$ cat src/rtl/keypad_pkg.sv
// rtl/keypad_pkg.sv - shared state encoding, line values and frame-limit helper for the keypad emulator
package keypad_pkg;

    typedef enum logic [1:0] {
        IDLE   = 2'd0,
        BOUNCE = 2'd1,
        HOLD   = 2'd2,
        GAP    = 2'd3
    } kp_state_e;

    localparam logic [3:0] COL_IDLE      = 4'b1111;
    localparam logic [3:0] ROW0_MARK     = 4'b1110;
    localparam int         FRAME_CNT_MAX = 255;

    // Folds a frame-count parameter into the range the 8-bit frame counter can reach.
    function automatic int clamp_frames(input int frames, input int floor_val);
        if (frames < floor_val) begin
            return floor_val;
        end
        if (frames > FRAME_CNT_MAX) begin
            return FRAME_CNT_MAX;
        end
        return frames;
    endfunction

endpackage

$ cat src/rtl/keypad_emulator_if.sv
// rtl/keypad_emulator_if.sv - key request handshake and scanner row/column lines of the keypad emulator
interface keypad_emulator_if;
    logic       key_valid;
    logic [3:0] key_code;
    logic       key_ready;
    logic [3:0] H;
    logic [3:0] V;
    logic       busy;
    logic       done;

    modport master (
        output key_valid, key_code, H,
        input  key_ready, V, busy, done
    );

    modport slave (
        input  key_valid, key_code, H,
        output key_ready, V, busy, done
    );
endinterface

$ cat src/rtl/scan_frame_detect.sv
// rtl/scan_frame_detect.sv - registers the scanner row drive and flags the start of each scan frame
module scan_frame_detect
    import keypad_pkg::*;
(
    input  logic       clk,
    input  logic       rst_n,
    input  logic [3:0] H,
    output logic       frame
);

    logic [3:0] h_q;
    logic [3:0] h_prev_q;

    always_ff @(posedge clk or negedge rst_n) begin
        if (!rst_n) begin
            h_q      <= COL_IDLE;
            h_prev_q <= COL_IDLE;
        end else begin
            h_q      <= H;
            h_prev_q <= h_q;
        end
    end

    // A frame begins when row 0 becomes selected; holding row 0 or all-high never re-triggers.
    assign frame = (h_q == ROW0_MARK) && (h_prev_q != ROW0_MARK);

endmodule

$ cat src/rtl/keypad_emulator.sv
// rtl/keypad_emulator.sv - emulates one matrix-keypad press (bounce, hold, release gap) against a row scanner
module keypad_emulator
    import keypad_pkg::*;
#(
    parameter int HOLD_FRAMES   = 4,
    parameter int GAP_FRAMES    = 2,
    parameter int BOUNCE_CYCLES = 0
) (
    input  logic             clk,
    input  logic             rst_n,
    keypad_emulator_if.slave kp
);

    localparam logic [8:0] HOLD_LIM = 9'(clamp_frames(HOLD_FRAMES, 1));
    localparam logic [8:0] GAP_LIM  = 9'(clamp_frames(GAP_FRAMES, 0));
    localparam int         BW       = (BOUNCE_CYCLES > 1) ? $clog2(BOUNCE_CYCLES) : 1;
    localparam logic [BW-1:0] BOUNCE_LAST = BW'((BOUNCE_CYCLES > 0) ? BOUNCE_CYCLES - 1 : 0);

    kp_state_e     state_q, state_d;
    logic [7:0]    cnt_q, cnt_d;
    logic [BW-1:0] bcnt_q, bcnt_d;
    logic [3:0]    key_q, key_d;

    logic          frame;
    logic [7:0]    cnt_nxt;
    logic          lim_hit_hold;
    logic          lim_hit_gap;
    logic          done_c;
    logic          contact;
    logic [1:0]    row;
    logic [1:0]    col;
    logic [3:0]    v_c;

    scan_frame_detect u_frame (
        .clk   (clk),
        .rst_n (rst_n),
        .H     (kp.H),
        .frame (frame)
    );

    assign cnt_nxt = (frame && (cnt_q != 8'hFF)) ? cnt_q + 8'd1 : cnt_q;

    // Written as cnt+1 > LIM so a zero gap limit is simply always reached.
    assign lim_hit_hold = ({1'b0, cnt_nxt} + 9'd1) > HOLD_LIM;
    assign lim_hit_gap  = ({1'b0, cnt_nxt} + 9'd1) > GAP_LIM;

    always_ff @(posedge clk or negedge rst_n) begin
        if (!rst_n) begin
            state_q <= IDLE;
            cnt_q   <= '0;
            bcnt_q  <= '0;
            key_q   <= '0;
        end else begin
            state_q <= state_d;
            cnt_q   <= cnt_d;
            bcnt_q  <= bcnt_d;
            key_q   <= key_d;
        end
    end

    always_comb begin
        state_d = state_q;
        cnt_d   = cnt_q;
        bcnt_d  = bcnt_q;
        key_d   = key_q;
        done_c  = 1'b0;
        unique case (state_q)
            IDLE: begin
                if (kp.key_valid) begin
                    key_d   = kp.key_code;
                    state_d = (BOUNCE_CYCLES > 0) ? BOUNCE : HOLD;
                end
            end
            BOUNCE: begin
                bcnt_d = bcnt_q + BW'(1);
                if (bcnt_q == BOUNCE_LAST) begin
                    state_d = HOLD;
                end
            end
            HOLD: begin
                cnt_d = cnt_nxt;
                if (lim_hit_hold) begin
                    state_d = GAP;
                end
            end
            GAP: begin
                cnt_d = cnt_nxt;
                if (lim_hit_gap) begin
                    state_d = IDLE;
                    done_c  = 1'b1;
                end
            end
        endcase
        // Both counters restart on every state entry.
        if (state_d != state_q) begin
            cnt_d  = '0;
            bcnt_d = '0;
        end
    end

    // Chatter starts closed and alternates each cycle.
    assign contact = (state_q == HOLD) || ((state_q == BOUNCE) && !bcnt_q[0]);
    assign row     = key_q[3:2];
    assign col     = key_q[1:0];

    always_comb begin
        v_c = COL_IDLE;
        if (contact && !kp.H[row]) begin
            v_c[col] = 1'b0;
        end
    end

    assign kp.V         = v_c;
    assign kp.key_ready = (state_q == IDLE);
    assign kp.busy      = (state_q != IDLE);
    assign kp.done      = done_c;

endmodule

$ cat src/flat_wrapper.sv
// flat-port wrapper written by rule: the top's interface ports become plain ports
module keypad_emulator_flat import keypad_pkg::*;
#(
    parameter int HOLD_FRAMES   = 4,
    parameter int GAP_FRAMES    = 2,
    parameter int BOUNCE_CYCLES = 0
)
  (clk, rst_n, kp_key_valid, kp_key_code, kp_H, kp_key_ready, kp_V, kp_busy, kp_done);
  keypad_emulator_if kp_i ();
  input  logic clk;
  input  logic rst_n;
  input wire logic [$bits(kp_i.key_valid)-1:0] kp_key_valid;
  input wire logic [$bits(kp_i.key_code)-1:0] kp_key_code;
  input wire logic [$bits(kp_i.H)-1:0] kp_H;
  output wire logic [$bits(kp_i.key_ready)-1:0] kp_key_ready;
  output wire logic [$bits(kp_i.V)-1:0] kp_V;
  output wire logic [$bits(kp_i.busy)-1:0] kp_busy;
  output wire logic [$bits(kp_i.done)-1:0] kp_done;
  assign kp_i.key_valid = kp_key_valid;
  assign kp_i.key_code = kp_key_code;
  assign kp_i.H = kp_H;
  assign kp_key_ready = kp_i.key_ready;
  assign kp_V = kp_i.V;
  assign kp_busy = kp_i.busy;
  assign kp_done = kp_i.done;
  keypad_emulator #(.HOLD_FRAMES(HOLD_FRAMES), .GAP_FRAMES(GAP_FRAMES), .BOUNCE_CYCLES(BOUNCE_CYCLES)) u_core (.clk(clk), .rst_n(rst_n), .kp(kp_i));
endmodule
$ cat config.mk
export PLATFORM = asap7
export DESIGN_NAME = keypad_emulator_flat
export DESIGN_NICKNAME = d
export VERILOG_FILES = /design/src/rtl/keypad_pkg.sv /design/src/rtl/keypad_emulator_if.sv /design/src/rtl/scan_frame_detect.sv /design/src/rtl/keypad_emulator.sv /design/src/flat_wrapper.sv
export SDC_FILE = /design/constraint.sdc
export NUM_CORES = 1
export LEC_CHECK = 0
export BUFFER_PORTS_ARGS = -buffer_cell BUFx2_ASAP7_75t_R
export CORE_MARGIN = 0.5
export CORE_UTILIZATION = 51
export CORNER = BC
export CTS_CLUSTER_SIZE = 14
export DETAILED_ROUTE_END_ITERATION = 10
export PLACE_DENSITY_LB_ADDON = 0.12
export SLEW_MARGIN = 20
export SYNTH_ARGS = -nofsm -noshare
export SYNTH_HDL_FRONTEND = slang
export SYNTH_SLANG_ARGS = --single-unit
$ cat constraint.sdc
# times in ps, capacitances in fF
create_clock -name clk -period 210 [get_ports clk]
set_input_delay 63 -clock clk [delete_from_list [all_inputs] [get_ports clk]]
set_output_delay 63 -clock clk [all_outputs]
set_load 1 [all_outputs]
# Word level (Yosys, flattened, before mapping)

Cells that the tools add are included.

Bits in registers: 23
Input port bits: 11
Output and inout bits: 7
Word-level logic and storage cells: 53

Add/subtract/negate cells: 3
Order comparisons: 5
Equal/unequal tests: 7
Muxes and demuxes: 17
Bitwise logic cells: 1
Reduce and logical (&&, ||, !) cells: 14

Operators with widths:

| cell                                                                            | number |
|---|---|
| 8-bit two-way mux                                                               | 3 |
| 8-bit by 1-bit adder with 9-bit output, second input constant                   | 1 |
| 9-bit by 2-bit greater-than comparator with 1-bit output, second input constant | 1 |
| 9-bit by 3-bit greater-than comparator with 1-bit output, second input constant | 1 |
| 8-bit by 1-bit adder with 8-bit output, second input constant                   | 1 |
| 2-bit two-way mux                                                               | 4 |
| 8-bit inequality test, second input constant                                    | 1 |
| 2-bit one-hot mux with 4 select lines                                           | 1 |
| 2-bit by 3-bit < comparator with 1-bit output, second input constant            | 2 |
| 1-bit two-way mux                                                               | 6 |
| 2-bit nonzero test                                                              | 3 |
| 1-bit logical AND                                                               | 5 |
| 2-bit equality test, second input constant                                      | 2 |
| 4-bit equality test, second input constant                                      | 1 |
| 4-bit two-way mux                                                               | 1 |
| 4-bit inequality test, second input constant                                    | 1 |
| 4-bit inverter                                                                  | 1 |
| 1-bit binary-select mux with 2-bit select                                       | 1 |
| 1-bit demux with 2-bit select                                                   | 1 |
| 2-bit by 1-bit equality test with 1-bit output, second input constant           | 1 |
| 2-bit by 1-bit >= comparator with 1-bit output, second input constant           | 1 |
| 1-bit logical NOT                                                               | 2 |
| 2-bit logical NOT                                                               | 1 |
| 2-bit inequality test                                                           | 1 |
| 4 further kinds                                                                 | 4 |

# Logic depth before layout (Yosys ltp)

Gate-level depths: netlist of the first run.

Depth in word-level cells: 10
Gate-level depth with buffers: 8
Depth with buffers taken out: 7

# Cells and area by module

A second synthesis of the first run with hierarchy kept.

Cells, all modules: 109
Area, all modules: 16.796 µm²

Modules (own cells, without submodules):

| module            | times used | cells each | area each (µm²) |
|---|---|---|---|
| keypad_emulator   | 1          | 93         | 13.282 |
| scan_frame_detect | 1          | 16         | 3.514 |

# Worst setup path before layout of the first run

No wires, ideal clock.

Path kind: reg-to-output
Start point: register u_core.u_frame.h_q[0]
End point: output kp_done
Arrival time: 170.9 ps
Required time: 147.0 ps
Slack: -23.9 ps
Cell stages (with the launch flop): 8
Buffers on the path: 1
Cell sequence: DFFASRHQNx1 > INVx3 > OR4x2 > OA21x2 > OA211x2 > OAI21x1 > OA211x2 > BUFx2

Word-level cells in the longest chain between the ends: 8

RTL lines:

| element                                                  | line                    | source |
|---|---|---|
| from (decl)                                              | scan_frame_detect.sv:11 | `logic [3:0] h_q;` |
| from (signal assigned)                                   | scan_frame_detect.sv:16 | `h_q <= COL_IDLE;` |
| from (signal assigned)                                   | scan_frame_detect.sv:19 | `h_q <= H;` |
| 4-bit equality test                                      | scan_frame_detect.sv:25 | `assign frame = (h_q == ROW0_MARK) && (h_prev_q != ROW0_MARK);` |
| 1-bit logical AND                                        | scan_frame_detect.sv:25 |  |
| 1-bit logical AND                                        | keypad_emulator.sv:41   | `assign cnt_nxt = (frame && (cnt_q != 8'hFF)) ? cnt_q + 8'd1 : cnt_q;` |
| 8-bit two-way mux                                        | keypad_emulator.sv:41   |  |
| 8-bit by 1-bit adder with 9-bit output                   | keypad_emulator.sv:45   | `assign lim_hit_gap = ({1'b0, cnt_nxt} + 9'd1) > GAP_LIM;` |
| 9-bit by 2-bit greater-than comparator with 1-bit output | keypad_emulator.sv:45   |  |
| 1-bit two-way mux                                        | keypad_emulator.sv:88   | `if (lim_hit_gap) begin` |
| 1-bit two-way mux                                        | keypad_emulator.sv:67   | `unique case (state_q)` |
| to (decl)                                                | flat_wrapper.sv:18      | `output wire logic [$bits(kp_i.done)-1:0] kp_done;` |

No other way between the ends.

# Worst setup path after layout of the first run

Ends and elaborated chain as after synthesis.

==> out/qor.log, run 1 <==
[status] outcome finished with violations
[status] failing checks setup timing
[detailed_routing] DRT M2 WL 125 um
[yosys] most instantiated flip-flop cell in the synthesis netlist DFFASRHQNx1_ASAP7_75t_R
[power] combinational share of power 0.516
[setup_path] worst setup path startpoint u_core.u_frame.h_q[0]
[setup_path] nature of the critical path startpoint register
[floorplanning] Initial Util 0.524
[setup_path] depth of the most critical reg-to-reg path 9
[layout] share of final-layout standard cells stronger than drive strength 1 0.447
[yosys] sequential fraction of the synthesis area 0.467
[yosys] post-synthesis instance total 131
[setup_path] cell seen most often among critical-path stages OA211x2_ASAP7_75t_R
[layout] final net count 211
[layout] area occupied by registers 8.72 sq um
[layout] Layout Area Growth over Synthesis 36.9%
[setup_path] Crit Reg-Reg Startpoint u_core.u_frame.h_q[0]
[floorplanning] number of primary I/O pins 18
[layout] total area of multi-input combinational cells 9.07 sq um
[sta] headroom to the max-slew limit 0.733
[setup_path] crit path DAT 217 ps
[yosys] Cell Area, Synth 18.7 sq um
[grt] wire length of the first global-routing pass 617 um
[power] peak ir drop on the vdd network 7.62 mV
[floorplanning] Horiz. Die Dim 7.05 um
[cts] count of H-tree levels built during CTS 1
[sta] fin crit period 280 ps
[placement] number of port buffers 17
[sta] unrepaired setup endpoints after global routing true
[layout] Filler cells 180
[grt] via count of the first global-routing pass 1424
[power] Leakage 0.0154 uW
[detailed_routing] residual DRC count 0
[cts] Bufs on Longest Clock Path 2
[detailed_routing] antenna viol nets, final 0
[setup_path] Max stage delay cell, worst path DFFASRHQNx1_ASAP7_75t_R
[sta] fin worst setup slack -69.6 ps
[sta] Final Skew 3.82 ps
[power] Clk pwr share 0.173
[setup_path] capturing element type of the critical path primary output
[cts] Clock Pin Slew Worst Setup and Hold Paths 30 ps
[detailed_routing] Pre-antenna DRT Iters 2
[sta] number of pins exceeding their max-slew limit in the final report 0
[setup_path] Critical Path Stages 7
[setup_path] end point of the critical path kp_done
[sta] measured slew at the worst slew-check pin 85.5 ps
[setup_path] worst stage delay on the critical path 49 ps
[detailed_routing] total length of routed M4 wires 38 um
[power] switching part of the total 0.356
[detailed_routing] count of vias placed by the detailed router 1537
[cts] Root Driver BUFx2_ASAP7_75t_R
[detailed_routing] violation count after the first detailed-routing iteration 35
[setup_path] endpoint of the worst-slack reg-to-reg timing path u_core.bcnt_q
[sta] final hold violation count 0
[detailed_routing] total detailed-routing wirelength 376 um
[cts] TritonCTS sink count 23
[cts] TritonCTS clock tree done
[power] sequential power share 0.312
[yosys] yosys synthesis warning count 1
[sta] Period Utilization, post-route 1.33
[cts] worst skew pair latency 37 ps
[floorplanning] area of the die 49.7 sq um
[setup_path] register-to-register path setup slack -20 ps
[power] Pint 393 uW
[setup_path] crit-path cells INVx3, OR4x2, OA21x2, OA211x2, OAI21x1, OA211x2, BUFx3
[yosys] distinct cell type count of the synthesized netlist 30
[placement] GPL Wtd Cong 0.513
[yosys] register bit total from synthesis 23
[layout] number of antenna repair diodes 0
[sta] total of endpoints with negative setup slack in the final report 15
[hold_path] Hold Crit Class input port to register
[placement] HPWL after detailed placement 263 um
[setup_path] Buf/Inv on CP 2
[run] number of max-cap violations 0
[placement] pre-CTS setup slack -33.9 ps
[power] Net Switching 217 uW
[cts] clock buffers created by TritonCTS 3
[detailed_routing] top layer used by detailed routing M5
[setup_path] CP top delay family compound AO/OA/AOI/OAI gates
[cts] hold-fix buffer count after cts 0
[grt] total global routing track utilization 0.100
[floorplanning] vertical die dimension 7.05 um
[floorplanning] total number of placement rows 22
[power] Power Total 609 uW
[setup_path] worst path required time 147 ps
[setup_path] maximum fanout along the worst path 4
[detailed_routing] DR WL/cell 1.55 um
[floorplanning] area of the core 35.6 sq um
[grt] largest net degree at the start of global routing 24
[detailed_routing] Via-to-Cell Ratio 6.33
[setup_path] start-to-end type of the worst setup path register to primary output
[sta] peak clock frequency supported by timing 3.58 GHz
[grt] gr ovfl total 0
[detailed_routing] routed length on M3 206 um
[yosys] Avg Cell Area, Syn 0.142 sq um
[power] power density over the cells 23800 nW/um^2
[yosys] share of flip-flops with an asynchronous set or reset after synthesis 1.00
[kinds of logic after synthesis]
group / after synthesis / share of synthesized area
AO/OA/AOI/OAI: 28 / 0.165
XOR/XNOR: 3 / 0.0258
buffers and inverters: 25 / 0.0758
flip-flops: 23 / 0.467
other: 1 / 0.00234
AND/OR/NAND/NOR: 51 / 0.264
[cells in the final DEF, fill, tap and decap left out, types with 6 or more instances in the layout]
cell / synthesis / layout
BUFx3_ASAP7_75t_R: 1 / 33
DFFASRHQNx1_ASAP7_75t_R: 23 / 23
TIEHIx1_ASAP7_75t_R: 1 / 23
INVx1_ASAP7_75t_R: 17 / 17
BUFx2_ASAP7_75t_R: 5 / 15
AO21x1_ASAP7_75t_R: 9 / 9
AND2x2_ASAP7_75t_R: 9 / 8
OR3x1_ASAP7_75t_R: 7 / 7
OA211x2_ASAP7_75t_R: 6 / 6
NOR2x1_ASAP7_75t_R: 6 / 6
[worst register-to-register path, stage by stage (launching register included)]
cell and delay [ps]:
DFFASRHQNx1_ASAP7_75t_R 49, INVx3_ASAP7_75t_R 6, OR4x2_ASAP7_75t_R 32, BUFx3_ASAP7_75t_R 16
OAI21x1_ASAP7_75t_R 10, OA22x2_ASAP7_75t_R 21, OA211x2_ASAP7_75t_R 22, AO221x1_ASAP7_75t_R 23
BUFx3_ASAP7_75t_R 17, AND5x2_ASAP7_75t_R 23
[final cells by class]
cell class / instances / share of cell area
Multi-Input combinational cell: 83 / 0.355
Sequential cell: 23 / 0.341
Timing Repair Buffer: 48 / 0.164
Tap cell: 44 / 0.0502
Tie cell: 23 / 0.0394
Inverter: 18 / 0.0320
Clock buffer: 4 / 0.0177
[per-stage QoR]
stage          instances  utilization  instance area, sq um  hold slack (ps)  TNS (ps)
2_1_floorplan        153            -                  20.0             33.3     -54.6
3_3_place_gp         231        0.676                  24.1             33.8      -280
3_5_place_dp         231        0.676                  24.1             34.0      -295
4_1_cts              241        0.711                  25.3             23.3      -414
5_1_grt              243        0.717                  25.5             21.7      -516
6_report             243        0.717                  25.5             23.3      -438
[registers in the layout, indices dropped and copies added (netlist names)]
name,flops
u_core.bcnt_q,1
u_core.cnt_q,8
u_core.key_q,4
u_core.state_q,2
u_core.u_frame.h_prev_q,4
u_core.u_frame.h_q,4
[per-layer routing]
| layer | vias up | GRT usage |
|---|---|---|
| M6 | 0 | 0 |
| M2 | 840 | 0.222 |
| M4 | 15 | 0.0194 |
| M3 | 113 | 0.221 |
| M7 | - | 0 |
| M1 | 569 | - |
| M5 | 0 | 0.0224 |
[power groups by stage]
stage | clock, uW | sequential (uW) | combinational, uW
finish | 105 | 190 | 314
global route | 108 | 192 | 326
CTS | 104 | 190 | 308
detailed placement | 0 | 194 | 271
global placement | 0 | 193 | 267
floorplan | 0 | 195 | 198
[worst min-delay path by stage]
stage	to	slack, ps	start	cells past startpoint
finish	u_core.u_frame.h_q[2]	23	kp_H[2]	1
global route	u_core.u_frame.h_q[2]	22	kp_H[2]	1
CTS	u_core.u_frame.h_q[1]	23	kp_H[1]	1
detailed placement	u_core.u_frame.h_prev_q[3]	34	u_core.u_frame.h_q[3]	1
global placement	u_core.u_frame.h_prev_q[3]	34	u_core.u_frame.h_q[3]	1
floorplan	u_core.u_frame.h_prev_q[3]	33	u_core.u_frame.h_q[3]	1
[synthesized netlist by cell type, drive strengths merged (5+ instances only)]
cell        n  area share
DFFASRHQN  23        0.47
BUF         7       0.032
OR3         7       0.033
AO21        9       0.042
OA211       6       0.038
NOR2        6       0.028
OR4         6       0.034
AND2        9       0.042
OR2         5       0.023
OAI21       5       0.031
INV        18       0.044
AND4        7       0.042
[timing repair]
| item | CTS | global route |
|---|---|---|
| cloned | 1 | 0 |
| pin swaps | 7 | 3 |
| resized for setup | 9 | 1 |
| setup endpoints to repair | 16 | 16 |
| setup buffers | 5 | 2 |
Note: power is estimated with default switching activity, not from simulation.
==> run 2, diff against run 1 <==
--- a/config.mk
+++ b/config.mk
@@ -7,5 +7,4 @@
 export LEC_CHECK = 0
 export BUFFER_PORTS_ARGS = -buffer_cell BUFx2_ASAP7_75t_R
-export CORE_MARGIN = 0.5
 export CORE_UTILIZATION = 51
 export CORNER = BC
==> constraint.sdc (replaced) <==
# times in ps, capacitances in fF
create_clock -name clk -period 210 [get_ports clk]
set_input_delay 52.5 -clock clk [delete_from_list [all_inputs] [get_ports clk]]
set_output_delay 52.5 -clock clk [all_outputs]
set_load 1 [all_outputs]
==> run 2 against run 1 <==
Net effect:
- the flow still finishes with violations (setup timing)
- register-to-register slack about the same
- worst setup slack better by 11 ps
- clock skew rose by 0.14 ps
- first-iteration DRC count decreased by 91%
- combinational power decreased by 8.3%
- flip-flop and latch count is the same
- via count down 7.4%
- largest power group unchanged
- highest routed layer unchanged
==> out/qor.log, run 2 (synthesis gave the netlist of run 1 again) <==
[status] outcome finished with violations
[status] failing checks setup timing
[sta] headroom to the max-slew limit 0.747 [+0.0145]
[sta] number of pins exceeding their max-slew limit in the final report 0 [unchanged]
[layout] Layout Area Growth over Synthesis 33.3%
[cts] Bufs on Longest Clock Path 2 [unchanged]
[setup_path] capturing element type of the critical path primary output
[layout] top register by number of flip-flops u_core.cnt_q
[setup_path] endpoint of the worst-slack reg-to-reg timing path u_core.cnt_q[0]
[sta] Final Skew 3.96 ps [+0.144 ps]
[setup_path] register-to-register path setup slack -20 ps [about the same]
[setup_path] nature of the critical path startpoint register
[detailed_routing] total detailed-routing wirelength 364 um [-3.2%]
[sta] fin crit period 268 ps [-11.1 ps]
[layout] most common cell after layout, fill and taps aside BUFx3_ASAP7_75t_R
[floorplanning] number of primary I/O pins 18 [unchanged]
[hold_path] Worst Hold Path EP u_core.u_frame.h_q[0]
[layout] final net count 204 [-3.3%]
[power] peak ir drop on the vdd network 7.05 mV [-7.5%]
[cts] Clock Pin Slew Worst Setup and Hold Paths 28 ps [-2 ps]
[hold_path] Hold Crit Class input port to register
[sta] measured slew at the worst slew-check pin 80.9 ps [-4.64 ps]
[detailed_routing] antenna viol nets, final 0 [unchanged]
[layout] share of final-layout standard cells stronger than drive strength 1 0.432 [-0.0149]
[grt] gr ovfl total 0 [unchanged]
[power] Leakage 0.0143 uW [-7.2%]
[floorplanning] Initial Util 0.524 [unchanged]
[cts] Root Driver BUFx2_ASAP7_75t_R
[layout] number of antenna repair diodes 0 [unchanged]
[setup_path] Crit Reg-Reg Startpoint u_core.u_frame.h_q[0]
[grt] total global routing track utilization 0.0698 [-0.0302]
[setup_path] depth of the most critical reg-to-reg path 9 [unchanged]
[run] number of max-cap violations 0 [unchanged]
[floorplanning] Horiz. Die Dim 8.05 um [+14%]
[detailed_routing] DR WL/cell 1.54 um [-0.32%]
[grt] largest net degree at the start of global routing 24 [unchanged]
[floorplanning] total number of placement rows 22 [unchanged]
[cts] TritonCTS sink count 23 [unchanged]
[detailed_routing] Pre-antenna DRT Iters 2 [unchanged]
[cts] count of H-tree levels built during CTS 1 [unchanged]
[hold_path] Worst Hold Launch kp_H[0]
[placement] GPL Wtd Cong 0.525 [+2.4%]
[layout] Filler cells 200 [+11%]
[setup_path] maximum fanout along the worst path 5 [+1]
[setup_path] start-to-end type of the worst setup path register to primary output
[hold_path] cell depth of the worst hold path 1 [unchanged]
[sta] total of endpoints with negative setup slack in the final report 14 [-1]
[cts] worst skew pair latency 37 ps [about the same]
[floorplanning] vertical die dimension 8.05 um [+14%]
[layout] Largest register FFs 8 [unchanged]
[sta] fin worst setup slack -58.5 ps [+11.1 ps]
[setup_path] worst path required time 158 ps [+11 ps]
[floorplanning] area of the die 64.8 sq um [+30%]
[sta] final hold violation count 0 [unchanged]
[setup_path] crit path DAT 216 ps [about the same]
[layout] Post-Route Utilization 0.699 [-0.0188]
[detailed_routing] Via-to-Cell Ratio 6.03 [-4.7%]
[sta] unrepaired setup endpoints after global routing true
[power] power density over the cells 23500 nW/um^2 [-1.7%]
[placement] HPWL after detailed placement 269 um [+2.3%]
[layout] leading cell types in the layout, fill and taps excluded 28 x BUFx3_ASAP7_75t_R, 23 x DFFASRHQNx1_ASAP7_75t_R, 23 x TIEHIx1_ASAP7_75t_R, 17 x INVx1_ASAP7_75t_R, 15 x BUFx2_ASAP7_75t_R
[cts] TritonCTS clock tree done
[cts] clock buffers created by TritonCTS 3 [unchanged]
[grt] via count of the first global-routing pass 1369 [-3.9%]
[detailed_routing] residual DRC count 0 [unchanged]
[grt] wire length of the first global-routing pass 584 um [-5.3%]
[floorplanning] area of the core 35.6 sq um [unchanged]
[placement] placed cell count 227 [-1.7%]
[detailed_routing] count of vias placed by the detailed router 1423 [-7.4%]
[cts] hold-fix buffer count after cts 0 [unchanged]
[layout] final instance count without filler cells 236 [-2.9%]
[sta] Period Utilization, post-route 1.28 [-0.0531]
[sta] peak clock frequency supported by timing 3.72 GHz [+4.2%]
[detailed_routing] violation count after the first detailed-routing iteration 3 [-91%]
[placement] number of port buffers 17 [unchanged]
==> run 2: changes by cell type in the layout (fill, tap and decap cells not counted) <==
cell and change:
OR2x2_ASAP7_75t_R -1, BUFx3_ASAP7_75t_R -5, AND2x4_ASAP7_75t_R -1, NOR2x2_ASAP7_75t_R +1, BUFx6f_ASAP7_75t_R -1, NOR2x1_ASAP7_75t_R -1
AND2x2_ASAP7_75t_R +1
==> run 2: stage by stage <==
step | TNS [ps] | setup slack [ps] | area [sq um] | total power (uW) | hold slack [ps]
finish | -377 | -58.5 | 24.9 | 583 | 13.5
global route | -448 | -63.4 | 24.9 | 600 | 11.0
CTS | -373 | -62.0 | 24.6 | 574 | 12.5
detailed placement | -137 | -17.6 | 23.8 | 462 | 35.0
global placement | -127 | -16.4 | 23.8 | 458 | 34.4
floorplan | -30.7 | -10.7 | 20.0 | 394 | 26.7
==> run 2: final cells by class <==
| type | instances | area (sq um) | area share |
|---|---|---|---|
| Timing Repair Buffer | 42 | 3.62 | 0.145 |
| Clock buffer | 4 | 0.452 | 0.0182 |
| Sequential cell | 23 | 8.72 | 0.351 |
| Tie cell | 23 | 1.01 | 0.0404 |
| Tap cell | 44 | 1.28 | 0.0516 |
| Multi-Input combinational cell | 82 | 8.98 | 0.361 |
| Inverter | 18 | 0.816 | 0.0328 |
==> run 2: worst max path at each step <==
stage	from	endpoint	slack [ps]	depth (start not counted)
2_1_floorplan	u_core.u_frame.h_q[0]	kp_done	-11	7
3_5_place_dp	u_core.u_frame.h_q[0]	kp_done	-18	7
6_report	u_core.u_frame.h_q[0]	kp_done	-58	8
3_3_place_gp	u_core.u_frame.h_q[0]	kp_done	-16	7
4_1_cts	u_core.u_frame.h_q[0]	kp_done	-62	7
5_1_grt	u_core.u_frame.h_q[0]	kp_done	-63	8
==> run 2: worst max-delay path, stage by stage, from the launching register on <==
cell	delay (ps)
DFFASRHQNx1_ASAP7_75t_R	49
INVx3_ASAP7_75t_R	6
OR4x2_ASAP7_75t_R	33
BUFx3_ASAP7_75t_R	16
OAI21x1_ASAP7_75t_R	9
OA22x2_ASAP7_75t_R	20
OAI21x1_ASAP7_75t_R	8
OA211x2_ASAP7_75t_R	24
BUFx3_ASAP7_75t_R	14
==> run 2: what timing repair did <==
item                       in CTS  in global routing
resized for setup               6                  2
setup buffers                   2                  2
setup endpoints to repair      15                 14
pin swaps                       8                  6
gates cloned                    0                  1
==> run 2: where the power goes <==
group	internal [uW]	switching (uW)
sequential	165	25.9
combinational	158	130
clock	52.0	51.9
==> run 2: layer usage <==
metal	routed length (um)	vias up	track usage
M3	199	76	0.156
M6	0	0	0
M4	26	15	0.0233
M2	124	778	0.135
M1	-	554	-
M5	12	0	0.0231
M7	0	-	0
==> run 3, diff against run 2 <==
--- a/config.mk
+++ b/config.mk
@@ -9,4 +9,5 @@
 export CORE_UTILIZATION = 51
 export CORNER = BC
+export CTS_BUF_LIST = BUFx16f_ASAP7_75t_R
 export CTS_CLUSTER_SIZE = 14
 export DETAILED_ROUTE_END_ITERATION = 10
==> constraint.sdc (replaced) <==
# times in ps, capacitances in fF
create_clock -name clk -period 210 [get_ports clk]
set_input_delay 21 -clock clk [delete_from_list [all_inputs] [get_ports clk]]
set_output_delay 21 -clock clk [all_outputs]
set_load 1 [all_outputs]
==> run 3 against run 2 <==
Net effect:
- the flow still finishes with violations (setup timing)
- combinational power fell by 4%
- worst setup slack improved by 29 ps
- total power rose by 14%
- fmax rose by 12%
- via count rose by 1.6%
- count of clock-buffer cells in the layout fell by 1
- clock skew fell by 2.4 ps
- sequential power rose by 3%
- largest cell class unchanged
==> out/qor.log, run 3 (synthesis gave the netlist of run 1 again) <==
[layout] top register by number of flip-flops u_core.cnt_q
[setup_path] worst setup path startpoint u_core.u_frame.h_q[0]
[power] Leakage 0.0146 uW [+1.8%]
[setup_path] register-to-register path setup slack -11 ps [+9 ps]
[floorplanning] Initial Util 0.524 [unchanged]
[detailed_routing] antenna viol nets, final 0 [unchanged]
[setup_path] depth of the most critical reg-to-reg path 8 [-1]
[layout] Filler cells 186 [-7.0%]
[cts] TritonCTS sink count 23 [unchanged]
[cts] clock buffers created by TritonCTS 3 [unchanged]
[floorplanning] Horiz. Die Dim 8.05 um [unchanged]
[grt] wire length of the first global-routing pass 584 um [unchanged]
[hold_path] Worst Hold Launch kp_H[0]
[power] switching part of the total 0.322 [-0.0344]
[setup_path] Crit Reg-Reg Startpoint u_core.u_frame.h_prev_q[2]
[placement] HPWL after detailed placement 265 um [-1.5%]
[detailed_routing] Pre-antenna DRT Iters 2 [unchanged]
[placement] number of port buffers 17 [unchanged]
[hold_path] Worst Hold Path EP u_core.u_frame.h_q[0]
[cts] Root Driver BUFx16f_ASAP7_75t_R
[cts] Bufs on Longest Clock Path 2 [unchanged]
[sta] total of endpoints with negative setup slack in the final report 10 [-4]
[sta] unrepaired setup endpoints after global routing true
[hold_path] cell depth of the worst hold path 2 [+1]
[sta] final hold violation count 0 [unchanged]
[setup_path] worst path required time 189 ps [+32 ps]
[layout] Largest register FFs 8 [unchanged]
[detailed_routing] Via-to-Cell Ratio 6.13 [+1.6%]
[setup_path] crit path DAT 218 ps [+2 ps]
[power] peak ir drop on the vdd network 9.67 mV [+37%]
[cts] count of H-tree levels built during CTS 1 [unchanged]
[floorplanning] area of the die 64.8 sq um [unchanged]
[grt] via count of the first global-routing pass 1390 [+1.5%]
[sta] fin worst setup slack -29.1 ps [+29.4 ps]
[floorplanning] vertical die dimension 8.05 um [unchanged]
[layout] number of antenna repair diodes 0 [unchanged]
[sta] measured slew at the worst slew-check pin 87.7 ps [+6.81 ps]
[hold_path] Hold Crit Class input port to register
[detailed_routing] total length of routed M4 wires 24 um [-7.7%]
[detailed_routing] total detailed-routing wirelength 358 um [-1.6%]
[layout] Layout Area Growth over Synthesis 35.4%
[grt] gr ovfl total 0 [unchanged]
[sta] Final Skew 1.54 ps [-2.42 ps]
[sta] number of pins exceeding their max-slew limit in the final report 0 [unchanged]
[power] combinational share of power 0.415 [-0.079]
[detailed_routing] routed length on M3 191 um [-4.0%]
[detailed_routing] DRT M2 WL 129 um [+4.0%]
[detailed_routing] DR WL/cell 1.52 um [-1.6%]
[detailed_routing] violation count after the first detailed-routing iteration 39 [+36]
[floorplanning] area of the core 35.6 sq um [unchanged]
[layout] share of final-layout standard cells stronger than drive strength 1 0.427 [-0.00521]
[run] number of max-cap violations 0 [unchanged]
[sta] Period Utilization, post-route 1.14 [-0.140]
[cts] Clock Pin Slew Worst Setup and Hold Paths 8 ps [-20 ps]
[layout] final net count 204 [unchanged]
[setup_path] endpoint of the worst-slack reg-to-reg timing path u_core.cnt_q[3]
[floorplanning] number of primary I/O pins 18 [unchanged]
[status] outcome finished with violations
[power] Net Switching 215 uW [+3.2%]
[status] failing checks setup timing
[floorplanning] total number of placement rows 22 [unchanged]
[cts] worst skew pair latency 29 ps [-8 ps]
[layout] leading cell types in the layout, fill and taps excluded 23 x DFFASRHQNx1_ASAP7_75t_R, 23 x TIEHIx1_ASAP7_75t_R, 20 x BUFx2_ASAP7_75t_R, 20 x BUFx3_ASAP7_75t_R, 17 x INVx1_ASAP7_75t_R
[setup_path] nature of the critical path startpoint register
[sta] peak clock frequency supported by timing 4.18 GHz [+12%]
[placement] cell area reported after detailed placement 23.8 sq um [unchanged]
[power] power density over the cells 26400 nW/um^2 [+12%]
[sta] headroom to the max-slew limit 0.726 [-0.0213]
[grt] largest net degree at the start of global routing 24 [unchanged]
[power] Clk pwr share 0.292 [+0.114]
[detailed_routing] residual DRC count 0 [unchanged]
[layout] Final Cell Area 25.3 sq um [+1.6%]
[power] sequential power share 0.294 [-0.034]
[layout] Post-Route Utilization 0.710 [+0.0111]
[detailed_routing] count of vias placed by the detailed router 1446 [+1.6%]
[power] Pint 451 uW [+20%]
[placement] GPL Wtd Cong 0.510 [-2.8%]
[setup_path] start-to-end type of the worst setup path register to primary output
[grt] total global routing track utilization 0.0691 [-0.000709]
[cts] TritonCTS clock tree done
[sta] fin crit period 239 ps [-29.4 ps]
[setup_path] capturing element type of the critical path primary output
[setup_path] maximum fanout along the worst path 5 [unchanged]
==> run 3: layout make-up <==
| type | instances | area (sq um) | area share |
|---|---|---|---|
| Clock buffer | 3 | 0.962 | 0.0381 |
| Clock inverter | 1 | 0.0583 | 0.00231 |
| Inverter | 18 | 0.816 | 0.0323 |
| Multi-Input combinational cell | 82 | 8.92 | 0.353 |
| Sequential cell | 23 | 8.72 | 0.345 |
| Tap cell | 44 | 1.28 | 0.0508 |
| Tie cell | 23 | 1.01 | 0.0398 |
| Timing Repair Buffer | 42 | 3.50 | 0.138 |
==> run 3: how the worst max path moves through the flow <==
| stage | end |
|---|---|
| after floorplan | u_core.cnt_q[0] |
| after global placement | u_core.cnt_q[6] |
| after detailed placement | u_core.cnt_q[3] |
| after CTS | kp_done |
| after global routing | kp_done |
| final | kp_done |
==> run 3: timing repair <==
item                                   CTS  global route
pin swaps                                3             1
resized for setup                        2             0
setup buffers                            0             1
endpoints found under the hold margin    4             0
setup endpoints to repair               10            10
hold buffers                             4             0
==> run 3: per-stage QoR <==
step | hold WS, ps | setup WS [ps] | power (uW) | setup TNS [ps] | instances
after floorplan | -4.79 | -3.61 | 393 | -23.9 | 153
after global placement | 22.9 | -8.33 | 462 | -62.2 | 227
after detailed placement | 23.0 | -9.88 | 465 | -76.7 | 227
after CTS | 4.42 | -28.8 | 666 | -109 | 235
after global routing | 4.31 | -33.5 | 683 | -153 | 236
final | 4.66 | -29.1 | 666 | -111 | 236
==> run 3: critical path, stage by stage, from the launching register on <==
cell                     delay (ps)
DFFASRHQNx1_ASAP7_75t_R          44
INVx3_ASAP7_75t_R                 6
OR4x2_ASAP7_75t_R                33
OA21x2_ASAP7_75t_R               22
OA211x2_ASAP7_75t_R              26
BUFx3_ASAP7_75t_R                15
OAI21x1_ASAP7_75t_R               8
OA211x2_ASAP7_75t_R              21
BUFx3_ASAP7_75t_R                13
==> run 3: power by group through the flow <==
| stage | clock (uW) | combinational (uW) | sequential (uW) |
|---|---|---|---|
| after detailed placement | 0 | 267 | 197 |
| after CTS | 195 | 276 | 195 |
| final | 194 | 276 | 196 |
| after global routing | 199 | 287 | 198 |
| after global placement | 0 | 265 | 196 |
| after floorplan | 0 | 198 | 195 |
==> run 3: per-layer routing <==
metal	vias to the layer above	part of all wire	GRT usage
M1	554	-	-
M2	804	0.36	0.139
M3	73	0.53	0.153
M4	15	0.067	0.0195
M5	0	0.036	0.0231
M6	0	0	0
M7	-	0	0
